$ cat config.mk
export PLATFORM = ihp-sg13g2
export DESIGN_NAME = serializer
export DESIGN_NICKNAME = d
export VERILOG_FILES = /design/src/rtl/serializer.sv
export SDC_FILE = /design/constraint.sdc
export NUM_CORES = 1
export LEC_CHECK = 0
export BUFFER_PORTS_ARGS = -buffer_cell sg13g2_buf_2
export CAP_MARGIN = 30
export CORE_UTILIZATION = 35
export CTS_BUF_LIST = sg13g2_buf_8
export DETAILED_ROUTE_END_ITERATION = 6
export PLACE_DENSITY_LB_ADDON = 0.15
export SYNTH_ARGS = -nofsm -noshare
export SYNTH_HDL_FRONTEND = slang
export SYNTH_SLANG_ARGS = --single-unit
$ cat constraint.sdc
create_clock -name clock_1MHz -period 1.43 [get_ports clock_1MHz]
set_input_delay 0.0715 -clock clock_1MHz [delete_from_list [all_inputs] [get_ports clock_1MHz]]
set_output_delay 0.0715 -clock clock_1MHz [all_outputs]
set_load 0.005 [all_outputs]
$ cat src/rtl/serializer.sv
`timescale 1ns/1ps
// Parallel-to-serial transmitter: LSB-first frames strobed by write_out, separated by GAP_CYCLES idle cycles.
// Optional build macro SERIALIZER_PARITY_EN appends an even-parity bit to every frame.
module serializer #(
  parameter int DATA_WIDTH = 8,
  parameter int GAP_CYCLES = 1
) (
  input  logic                  clock_1MHz,
  input  logic                  reset,
  input  logic [DATA_WIDTH-1:0] data_in,
  input  logic                  data_valid_in,
  output logic                  ack_out,
  output logic                  serial_out,
  output logic                  write_out,
  output logic                  busy_out,
  output logic [7:0]            frames_out
);

`ifdef SERIALIZER_PARITY_EN
  localparam int FRAME_BITS = DATA_WIDTH + 1;
`else
  localparam int FRAME_BITS = DATA_WIDTH;
`endif
  localparam int CNT_W = $clog2(FRAME_BITS + 1);
  localparam int GAP_W = $clog2(GAP_CYCLES + 1);
  localparam logic [CNT_W-1:0] LAST_BIT = CNT_W'(FRAME_BITS);
  localparam logic [GAP_W-1:0] GAP_LAST = GAP_W'(GAP_CYCLES - 1);

  typedef enum logic [1:0] {IDLE, SHIFT, GAP} state_t;

  state_t                state, state_nxt;
  logic [DATA_WIDTH-1:0] shift_reg, shifted;
  logic [CNT_W-1:0]      bit_cnt, bit_cnt_nxt;
  logic [GAP_W-1:0]      gap_cnt, gap_cnt_nxt;
  logic [7:0]            frames_nxt;
  logic                  serial_nxt, write_nxt, ack_nxt, busy_nxt;
  logic                  load, idle_edge, next_bit;

  // shift_reg keeps the whole byte; bit_cnt selects the bit, which also leaves it available for parity.
  assign shifted = shift_reg >> bit_cnt;

`ifdef SERIALIZER_PARITY_EN
  assign next_bit = (bit_cnt == CNT_W'(DATA_WIDTH)) ? ^shift_reg : shifted[0];
`else
  assign next_bit = shifted[0];
`endif

  always_comb begin
    // NOTE: every variable gets a default first so no path through the case infers a latch.
    state_nxt   = state;
    bit_cnt_nxt = bit_cnt;
    gap_cnt_nxt = gap_cnt;
    frames_nxt  = frames_out;
    busy_nxt    = busy_out;
    serial_nxt  = 1'b0;
    write_nxt   = 1'b0;
    ack_nxt     = 1'b0;
    load        = 1'b0;
    idle_edge   = 1'b0;

    unique case (state)
      IDLE: idle_edge = 1'b1;
      SHIFT: begin
        if (bit_cnt == LAST_BIT) begin
          state_nxt   = GAP;
          gap_cnt_nxt = '0;
          frames_nxt  = frames_out + 8'd1;
        end else begin
          serial_nxt  = next_bit;
          write_nxt   = 1'b1;
          bit_cnt_nxt = bit_cnt + CNT_W'(1);
        end
      end
      GAP: begin
        gap_cnt_nxt = gap_cnt + GAP_W'(1);
        if (gap_cnt == GAP_LAST) idle_edge = 1'b1;
      end
      default: state_nxt = IDLE;
    endcase

    // The final GAP edge behaves exactly like an IDLE edge, giving back-to-back frames.
    if (idle_edge) begin
      if (data_valid_in) begin
        load        = 1'b1;
        serial_nxt  = data_in[0];
        write_nxt   = 1'b1;
        ack_nxt     = 1'b1;
        busy_nxt    = 1'b1;
        bit_cnt_nxt = CNT_W'(1);
        state_nxt   = SHIFT;
      end else begin
        busy_nxt  = 1'b0;
        state_nxt = IDLE;
      end
    end
  end

  // NOTE: sequential state uses non-blocking assignments so every register samples pre-edge values.
  always_ff @(posedge clock_1MHz) begin
    if (!reset) begin
      state      <= IDLE;
      bit_cnt    <= '0;
      gap_cnt    <= '0;
      frames_out <= 8'd0;
      serial_out <= 1'b0;
      write_out  <= 1'b0;
      ack_out    <= 1'b0;
      busy_out   <= 1'b0;
    end else begin
      state      <= state_nxt;
      bit_cnt    <= bit_cnt_nxt;
      gap_cnt    <= gap_cnt_nxt;
      frames_out <= frames_nxt;
      serial_out <= serial_nxt;
      write_out  <= write_nxt;
      ack_out    <= ack_nxt;
      busy_out   <= busy_nxt;
    end
  end

  // NOTE: the data register is never read before a load, so it carries no reset.
  always_ff @(posedge clock_1MHz) begin
    if (load) shift_reg <= data_in;
  end

endmodule

After elaboration in Yosys (flattened, before gate mapping)
Index checks and enable logic that the tools add are counted.
{"block": "word_totals", "output_inout_bits": 12, "inputBits": 11, "reg_bits": 27}
{"block": "classes", "addsub": 3, "mux": 22, "n_reduce_logical": 6, "eq_ne": 6, "n_shift": 1}
{"cell": "2-to-1 mux 4 bit", "n": 4}
{"cell": "2-to-1 mux 1 bit", "n": 13}
{"cell": "adder 8 x 1 -> 8 bit (second input constant)", "n": 1}
{"cell": "right shift 8 x 4 -> 1 bit", "n": 1}
{"cell": "AND reduction 2 bit", "n": 3}
{"cell": "adder 4 x 1 -> 4 bit (second input constant)", "n": 1}
{"cell": "== test 4 bit (second input constant)", "n": 1}
{"cell": "2-to-1 mux 2 bit", "n": 2}
{"cell": "one-hot mux 1 bit (2 select lines)", "n": 2}
{"cell": "one-hot mux 2 bit (2 select lines)", "n": 1}
{"cell": "!= test 3 bit (second input constant)", "n": 1}
{"cell": "== test 2 x 1 -> 1 bit (second input constant)", "n": 1}
{"cell": "== test 2 bit (second input constant)", "n": 1}
{"cell": "zero test 2 bit", "n": 1}
{"cell": "!= test 2 x 1 -> 1 bit (second input constant)", "n": 1}
{"cell": "!= test 2 bit (second input constant)", "n": 1}
{"cell": "nonzero test 2 bit", "n": 1}
{"cell": "OR reduction 2 bit", "n": 1}
{"cell": "adder 1 bit (second input constant)", "n": 1}

Depth between registers and ports, before layout
Gate-level depths: netlist of the first run.
{"block": "depth", "ltp_word": 5, "ltp_mapped": 6, "mapped_depth_nobuf": 4}

Worst setup path before layout of the first run
Ideal clock, no wire load.
{"block": "synth_timing", "kind": "register to register", "start": "register state[0]", "end": "register frames_out[7]", "path_stages_with_launch": 6, "required_time_ns": 1.304, "t_arrival_ns": 0.886, "setup_ns": 0.126, "setup_slack_ns": 0.418, "path_cell_list": "dfrbpq_1 -> nor2b_2 -> nand4_1 -> buf_4 -> or3_1 -> a21oi_1"}
{"block": "synth_via", "elab_chain_cells": 2}
{"item": "from (decl)", "line": "31", "text": "state_t state, state_nxt;"}
{"item": "from (signal assigned)", "line": "110", "text": "state <= state_nxt;"}
{"item": "== test 2 x 1 -> 1 bit", "line": "61", "text": "unique case (state)"}
{"item": "AND reduction 2 bit (no source line)"}
{"item": "to (signal assigned)", "line": "113", "text": "frames_out <= frames_nxt;"}
{"item": "to (decl)", "line": "16", "text": "output logic [7:0] frames_out"}
Every way passes these cells.
A chain may end at the register's enable or synchronous reset.

Worst setup path after layout of the first run
{"block": "layout_timing", "start": "register state[0]", "end": "register frames_out[2]"}
Same word-level chain as after synthesis.

==> run_results.csv, run 1 <==
group,metric,value,unit
yosys,synth.largest_area_cell,"dfrbpq_1",
die,fp.dieW,116,microns
worst_setup_path,crit_path_cell_trace,"nor2b_2 -> nand4_1 -> buf_1 -> or3_1 -> a21oi_1",
clock_tree,cts_htree_levels,2,
power,power.share.switching,0.145,
timing,tns,0,ns
outcome,status,"completed",
clock_tree,cts.path.max_buffers,2,
yosys,synth-seq-cells,27,
die,start_util,0.375,
placement,port_buffers,22,
placement,dp_cells,160,
worst_setup_path,cp-start-kind,"register",
route,drc,0,
yosys,syn-cell-area,2280,sq um
yosys,synthTopCellsByCount,"dfrbpq_1 (27), a21oi_1 (12), mux2_1 (10)",
clock_tree,cts-root-buf,"buf_8",
timing,drv_fanout,0,
route,wl,3310,microns
job,drv_cap,0,
timing,finalMaxSlewViolations,0,
yosys,synth_most_common_cell,"dfrbpq_1",
placement,dp_hpwl,2570,microns
timing,rsz0062_at_grt,"no",
clock_tree,cts_resized,0,
global_routing,gr-total-overflow,0,
final_layout,final_util,0.458,
power,power_frac_clock,0.268,
clock_tree,clk_latency,0.14,ns
power,power_switching,0.000236,W
route,first_pass_iters,3,
die,die_h,116,microns
timing,finalHoldViolations,0,
route,detailroute.via_count,896,
worst_setup_path,cp_max_fo,7,
die,num_rows,20,
worst_setup_path,crit_required,1.45,ns
worst_setup_path,critical_path_class,"reg2reg",
timing,whs,0.101,ns
clock_tree,postCtsSetupRepairBufs,0,
die,core_area,6060,sq um
yosys,synth.top_cell.area_share,0.581,
die,taps,0,
worst_setup_path,critPathArrivalTime,1.26,ns
die,ioPinCount,23,
final_layout,layout.cells.non_filler,166,
power,power_density,588,nW/um^2
global_routing,grt_use_total,0.0366,
clock_tree,holdBufCountCts,0,
clock_tree,numCtsBuffers,5,
yosys,synth_ff_type,"dfrbpq_1",
worst_setup_path,crit_path_top_delay_cell,"nand4_1",
route,wl_metal2,1690,microns
clock_tree,clkTransAtPathRegs,0.03,ns
timing,relSlewSlack,0.883,
power,ir_worst_vdd,0.00409,V
final_layout,syn2layout_area_growth,21.9,%
power,combPwrFrac,0.062,
timing,fin_crit,1.25,ns
power,internal_power,0.00139,W
timing,finalSetupViolations,0,
worst_setup_path,cpPeakStageDelay,0.31,ns
yosys,yosysWarningCount,1,
final_layout,n_antenna_cell,0,
timing,tightest_slew,0.294,ns
yosys,syn_area_per_cell,20.3,sq um
final_layout,final_nets,178,
placement,place_ws,0.217,ns
route,wl_per_cell,19.9,microns
yosys,synth_cell_types,27,
route,dr_wl_metal3,1570,microns
yosys,synthTopCellsByArea,"dfrbpq_1 (58%), mux2_1 (8.0%), a21oi_1 (4.8%)",
die,dieArea,13400,sq um
placement,place.gp.congestion,0.479,
global_routing,antenna_found_initial,0,
worst_setup_path,worstPathBufferInverterCount,1,
worst_setup_path,end_kind,"register",
worst_setup_path,cpLargestDelayFamily,"simple AND/OR/NAND/NOR gates",
route,via_per_inst,5.40,
power,p_leak,217,nW
global_routing,grt_max_degree,9,
power,seqPwrFrac,0.671,
yosys,synthesis.instances,112,
hold_path,min_path_type,"in2reg",
global_routing,grt_first_pass_wirelength,5410,microns
timing,clock_skew,0.00218,ns
timing,fmax,803,MHz
timing,setup_ws,0.184,ns
route,wl_metal4,46,microns
timing,min_period_over_period,0.871,
global_routing,grt_pass1_vias,936,
route,antenna_left,0,
route,drt-initial-drc-count,29,
final_layout,layout-drive-gt1-share,0.205,
yosys,yosysSeqAreaShare,0.581,
clock_tree,cts_tree,"built",
clock_tree,cts_sinks,27,
==> worst paths after layout <==
path                   endpoint     start  slack, ns  depth (start not counted)
setup / recovery  frames_out[2]  state[0]       0.18                          5
hold / removal         state[1]     reset       0.10                          2
setup reg to reg  frames_out[2]  state[0]       0.18                          5
hold reg to reg         gap_cnt   gap_cnt       0.30                          2
==> power by group through the flow <==
stage	clock (W)	sequential, W	combinational, W
2_1_floorplan	0	0.00110	0.0000757
3_3_place_gp	0	0.00110	0.0000998
3_5_place_dp	0	0.00110	0.000101
4_1_cts	0.000456	0.00110	0.000101
5_1_grt	0.000484	0.00110	0.000112
6_report	0.000436	0.00109	0.000100
==> per-layer routing <==
| layer | share of wire | vias to the layer above | track usage |
|---|---|---|---|
| Metal4 | 0.014 | 0 | 0 |
| Metal1 | - | 497 | - |
| Metal3 | 0.47 | 9 | 0.0632 |
| Metal5 | 0 | - | 0 |
| Metal2 | 0.51 | 390 | 0.0861 |
==> stage by stage <==
step	cell area, sq um	power [W]
after floorplan	2460	0.00117
after global placement	2650	0.00120
after detailed placement	2650	0.00121
after CTS	2770	0.00165
after global routing	2770	0.00169
final	2770	0.00163
==> area by class of cell <==
class	count	area, sq um
Fill cell	363	3290
Sequential cell	27	1320
Multi-Input combinational cell	76	880
Tie cell	27	196
Clock inverter	1	5.44
Clock buffer	5	118
Inverter	4	21.8
Timing Repair Buffer	26	230
==> cells in the final DEF, fill, tap and decap left out, types with 3 or more instances in the layout <==
cell and n:
o21ai_1 7, or3_1 3, buf_8 5, buf_1 3, mux2_1 10, inv_1 5, buf_2 23, nor2_1 7
nand4_1 3, tiehi 27, nand3_1 4, a21oi_1 12, dfrbpq_1 27, or3_2 3, xor2_1 4, nand2_1 6
==> cells by family (layout without fill, tap and decap cells) <==
logic type      Yosys count  after routing  share of synthesized area
flops                    27             27                      0.581
compound gates           21             21                     0.0869
other cells               1             27                    0.00319
xor+xnor                  5              5                     0.0319
simple gates             38             38                      0.163
mux                      12             12                      0.105
buf+inv                   8             36                     0.0287
==> worst register-to-register path, delay by kind of cell, from the launching register on <==
| family | cells | stage delay [ns] |
|---|---|---|
| flip-flops | 1 | 0.21 |
| AO/OA/AOI/OAI | 1 | 0.07 |
| AND/OR/NAND/NOR | 3 | 0.65 |
| buffers and inverters | 1 | 0.18 |
Note: power is estimated with default switching activity, not from simulation.
==> run 2, diff against run 1 <==
--- a/config.mk
+++ b/config.mk
@@ -9,6 +9,7 @@
 export CAP_MARGIN = 30
 export CORE_UTILIZATION = 35
 export CTS_BUF_LIST = sg13g2_buf_8
+export CTS_CLUSTER_DIAMETER = 50
 export DETAILED_ROUTE_END_ITERATION = 6
 export PLACE_DENSITY_LB_ADDON = 0.15
 export SYNTH_ARGS = -nofsm -noshare
==> constraint.sdc (replaced) <==
create_clock -name clock_1MHz -period 1.4 [get_ports clock_1MHz]
set_input_delay 0.07 -clock clock_1MHz [delete_from_list [all_inputs] [get_ports clock_1MHz]]
set_output_delay 0.07 -clock clock_1MHz [all_outputs]
set_load 0.005 [all_outputs]
==> run 2 against run 1 <==
  * Cell count increased by 0.60%
  * Fmax is 0.58% lower
  * Count of clock-buffer cells in the layout unchanged
  * Critical path depth unchanged
  * Clock skew barely moved
  * Setup slack worse by 0.037 ns
  * Global-route usage up 0.20 points
  * Sequential share of layout area down 0.12 points
  * Critical path type unchanged
  * Critical endpoint unchanged
  * Largest power group unchanged
==> run_results.csv, run 2 (synthesized netlist as in run 1, its figures left out) <==
group,metric,value,unit
hold_path,whs_path_depth,2,
clock_tree,numCtsBuffers,5,
final_layout,layout-drive-gt1-share,0.204,
worst_setup_path,r2r_start,"state[0]",
timing,min_period_over_period,0.895,
global_routing,antenna_found_initial,0,
clock_tree,cts_htree_levels,2,
timing,tightest_slew,0.301,ns
worst_setup_path,crit_required,1.42,ns
worst_setup_path,cpLargestDelayFamily,"simple AND/OR/NAND/NOR gates",
clock_tree,cts_resized,0,
clock_tree,clkTransAtPathRegs,0.03,ns
final_layout,syn2layout_area_growth,22.2,%
hold_path,min_path_type,"in2reg",
worst_setup_path,worst_r2r_endpoint,"frames_out[2]",
route,detailroute.via_count,869,
clock_tree,postCtsSetupRepairBufs,0,
worst_setup_path,critPathLaunch,"state[0]",
worst_setup_path,rr_worst_depth,5,
power,p_leak,214,nW
clock_tree,cts_tree,"built",
route,drc,0,
worst_setup_path,cp-start-kind,"register",
worst_setup_path,worstPathBufferInverterCount,1,
worst_setup_path,critPathArrivalTime,1.27,ns
clock_tree,cts_sinks,27,
timing,finalMaxSlewViolations,0,
timing,relSlewSlack,0.880,
worst_setup_path,reg2reg_slack,0.15,ns
final_layout,final_cell_mix,"dfrbpq_1 (27), tiehi (27), buf_2 (23), a21oi_1 (12), mux2_1 (10)",
power,ir_worst_vdd,0.00319,V
worst_setup_path,cp_max_fo,7,
timing,fmax,798,MHz
hold_path,hp-start,"reset",
worst_setup_path,critical_path_class,"reg2reg",
timing,clock_skew,0.00233,ns
worst_setup_path,crit_path_cell_trace,"nor2b_2 -> nand4_1 -> buf_1 -> or3_1 -> a21oi_1",
die,ioPinCount,23,
placement,place.gp.congestion,0.477,
worst_setup_path,end_kind,"register",
route,wl,3380,microns
die,die_h,116,microns
timing,rsz0062_at_grt,"no",
outcome,status,"completed",
worst_setup_path,crit_path_top_delay_cell,"nand4_1",
timing,finalSetupViolations,0,
power,power.total,0.00167,W
die,start_util,0.375,
timing,tns,0,ns
global_routing,gr-total-overflow,0,
placement,port_buffers,22,
clock_tree,cts.path.max_buffers,2,
power,power_density,599,nW/um^2
clock_tree,clk_latency,0.14,ns
timing,drv_fanout,0,
timing,fin_crit,1.25,ns
global_routing,grt_first_pass_wirelength,5720,microns
clock_tree,cts-root-buf,"buf_8",
die,dieArea,13400,sq um
worst_setup_path,cpPeakStageDelay,0.31,ns
route,via_per_inst,5.20,
die,num_rows,20,
placement,dp_hpwl,2620,microns
global_routing,grt_max_degree,9,
die,core_area,6060,sq um
die,taps,0,
job,drv_cap,0,
route,wl_per_cell,20.3,microns
clock_tree,holdBufCountCts,0,
global_routing,grt_pass1_vias,953,
route,antenna_left,0,
final_layout,final_nets,179,
die,fp.dieW,116,microns
route,drt-initial-drc-count,45,
global_routing,grt_use_total,0.0386,
timing,finalHoldViolations,0,
hold_path,holdPathEnd,"state[1]",
route,first_pass_iters,4,
final_layout,n_antenna_cell,0,
==> run 2: cell count changes in the layout (fill, tap and decap cells not counted), sizes merged <==
cell / previous run / this run
buf: 31 / 32
==> run 2: metal layers <==
metal   vias up  routed length, microns  global-route usage
Metal3        2                    1590              0.0616
Metal1      504                       -                   -
Metal4        0                      26                   0
Metal5        -                       0                   0
Metal2      363                    1760              0.0973
==> run 2: power by group <==
group	internal [W]	switching (W)
sequential	0.00110	0.0000178
combinational	0.0000597	0.0000449
clock	0.000266	0.000179
total	0.00142	0.000241
==> run 2: metrics by stage <==
stage	hold slack, ns	cell area [sq um]	std cells	utilization	worst slack (ns)
global route	0.0956	2780	167	0.459	0.0515
finish	0.0996	2780	167	0.459	0.147
detailed placement	0.250	2660	161	0.439	0.168
CTS	0.0930	2780	167	0.459	0.142
global placement	0.249	2660	161	0.439	0.225
floorplan	0.157	2460	138	-	0.388
==> run 2: cell type report <==
cell class	count	area, sq um
sequential	27	1320
tie	27	196
fill	383	3280
clock inverter	1	5.44
multi-input combinational	76	880
inverter	4	21.8
clock buffer	5	118
timing repair buffer	27	238
==> run 2: how the worst max path moves through the flow <==
stage	end	slack (ns)	cells past startpoint
after floorplan	frames_out[7]	0.39	5
after global placement	frames_out[2]	0.23	5
after detailed placement	frames_out[2]	0.17	5
after CTS	frames_out[2]	0.14	5
after global routing	frames_out[2]	0.05	5
final	frames_out[2]	0.15	5
==> run 3, diff against run 2 <==
--- a/config.mk
+++ b/config.mk
@@ -7,7 +7,7 @@
 export LEC_CHECK = 0
 export BUFFER_PORTS_ARGS = -buffer_cell sg13g2_buf_2
 export CAP_MARGIN = 30
-export CORE_UTILIZATION = 35
+export CORE_UTILIZATION = 56
 export CTS_BUF_LIST = sg13g2_buf_8
 export CTS_CLUSTER_DIAMETER = 50
 export DETAILED_ROUTE_END_ITERATION = 6
==> run 3 against run 2 <==
  * Flip-flop and latch count unchanged
  * Combinational power is essentially flat
  * Cell area shrank 0.26%
  * Core utilization up 26 points
  * First-iteration DRC count is 20% higher
  * Sequential share of layout area up 0.12 points
  * Worst hold slack lost 0.0032 ns
  * Non-clock buffer count down 1
  * Die area shrank 27%
  * Clock skew is 0.00059 ns lower
  * Cell count fell by 0.60%
  * Count of clock-buffer cells in the layout unchanged
==> run_results.csv, run 3 (synthesized netlist as in run 1, its figures left out) <==
group,metric,value,unit
outcome,status,"completed",
die,ioPinCount,23,
route,detailroute.via_count,890,
clock_tree,cts_sinks,27,
timing,min_period_over_period,0.815,
worst_setup_path,cp-start-kind,"register",
die,num_rows,16,
power,power.share.switching,0.144,
worst_setup_path,cpPeakStageDelay,0.22,ns
clock_tree,cts.path.max_buffers,2,
worst_setup_path,crit_required,1.42,ns
power,combPwrFrac,0.064,
hold_path,min_path_type,"in2reg",
timing,rsz0062_at_grt,"no",
power,internal_power,0.00142,W
clock_tree,holdBufCountCts,0,
final_layout,n_antenna_cell,0,
global_routing,gr-usage-metal3,0.0747,
timing,finalHoldViolations,0,
die,start_util,0.594,
global_routing,grt_max_degree,9,
power,power.total,0.00166,W
clock_tree,clkTransAtPathRegs,0.03,ns
global_routing,grt_pass1_vias,920,
die,die_h,98.7,microns
placement,port_buffers,22,
clock_tree,postCtsSetupRepairBufs,0,
timing,fmax,877,MHz
timing,whs,0.0964,ns
power,power_frac_clock,0.264,
global_routing,grt_use_total,0.0526,
timing,tns,0,ns
timing,finalSetupViolations,0,
route,antenna_left,0,
route,first_pass_iters,4,
worst_setup_path,crit_path_top_delay_cell,"dfrbpq_1",
worst_setup_path,end_kind,"register",
power,seqPwrFrac,0.672,
worst_setup_path,critPathArrivalTime,1.16,ns
final_layout,layout-drive-gt1-share,0.205,
final_layout,final_cell_mix,"dfrbpq_1 (27), tiehi (27), buf_2 (23), a21oi_1 (12), mux2_1 (10)",
die,fp.dieW,98.7,microns
power,p_leak,83.0,nW
global_routing,gr-total-overflow,0,
die,dieArea,9750,sq um
global_routing,grtUsagemetal4,0,
timing,tightest_slew,0.215,ns
global_routing,grt_first_pass_wirelength,5430,microns
timing,relSlewSlack,0.914,
timing,fin_crit,1.14,ns
clock_tree,cts_tree,"built",
timing,finalMaxSlewViolations,0,
clock_tree,numCtsBuffers,5,
route,wl,3290,microns
route,drt-initial-drc-count,54,
die,taps,0,
power,ir_worst_vdd,0.00416,V
route,via_per_inst,5.36,
global_routing,top_usage_layer,"Metal2",
global_routing,grt_util_metal2,0.145,
clock_tree,cts_htree_levels,2,
timing,clock_skew,0.00173,ns
worst_setup_path,cp_max_fo,7,
job,drv_cap,0,
clock_tree,clk_latency,0.14,ns
final_layout,final_nets,178,
clock_tree,cts_resized,0,
power,power_switching,0.000239,W
timing,drv_fanout,0,
worst_setup_path,crit_path_cell_trace,"nor2b_2 -> nand4_1 -> buf_1 -> or3_2 -> a21oi_1",
route,wl_per_cell,19.8,microns
die,core_area,3830,sq um
clock_tree,cts-root-buf,"buf_8",
worst_setup_path,cpLargestDelayFamily,"simple AND/OR/NAND/NOR gates",
worst_setup_path,worstPathBufferInverterCount,1,
final_layout,syn2layout_area_growth,21.9,%
placement,place.gp.congestion,0.470,
worst_setup_path,critical_path_class,"reg2reg",
placement,dp_hpwl,2640,microns
route,drc,0,
global_routing,antenna_found_initial,0,
power,power_density,600,nW/um^2
==> run 3: layout make-up <==
type	instances	area (sq um)
inverters	4	21.8
fillers	167	1060
flip-flops and latches	27	1320
repair buffers	26	230
tie cells	27	196
multi-input cells	76	880
clock buffers	5	118
clock inverters	1	5.44
==> run 3: per-stage QoR <==
step	utilization	setup WS [ns]	instance area [sq um]	instances
global placement	0.692	0.331	2650	160
detailed placement	0.692	0.287	2650	160
floorplan	-	0.388	2460	138
CTS	0.724	0.275	2770	166
finish	0.724	0.259	2770	166
global route	0.724	0.171	2770	166
==> run 3: power by group through the flow <==
stage	registers, W	logic (W)	clock network, W
global placement	0.00113	0.000100	0
global route	0.00112	0.000117	0.000481
finish	0.00112	0.000106	0.000440
floorplan	0.00112	0.0000773	0
CTS	0.00112	0.000105	0.000449
detailed placement	0.00113	0.000104	0
==> run 3: final timing paths <==
path | start | end | slack, ns | depth (start not counted)
hold reg to reg | gap_cnt | gap_cnt | 0.30 | 2
setup reg to reg | state[0] | frames_out[5] | 0.26 | 5
hold / removal | reset | state[1] | 0.1 | 2
setup / recovery | state[0] | frames_out[5] | 0.26 | 5
==> run 3: metal layers <==
metal   share of wire  wire (microns)  up-vias
Metal4         0.0070              23        0
Metal3           0.41            1360        6
Metal2           0.58            1900      385
Metal1              -               -      499
Metal5              0               0        -
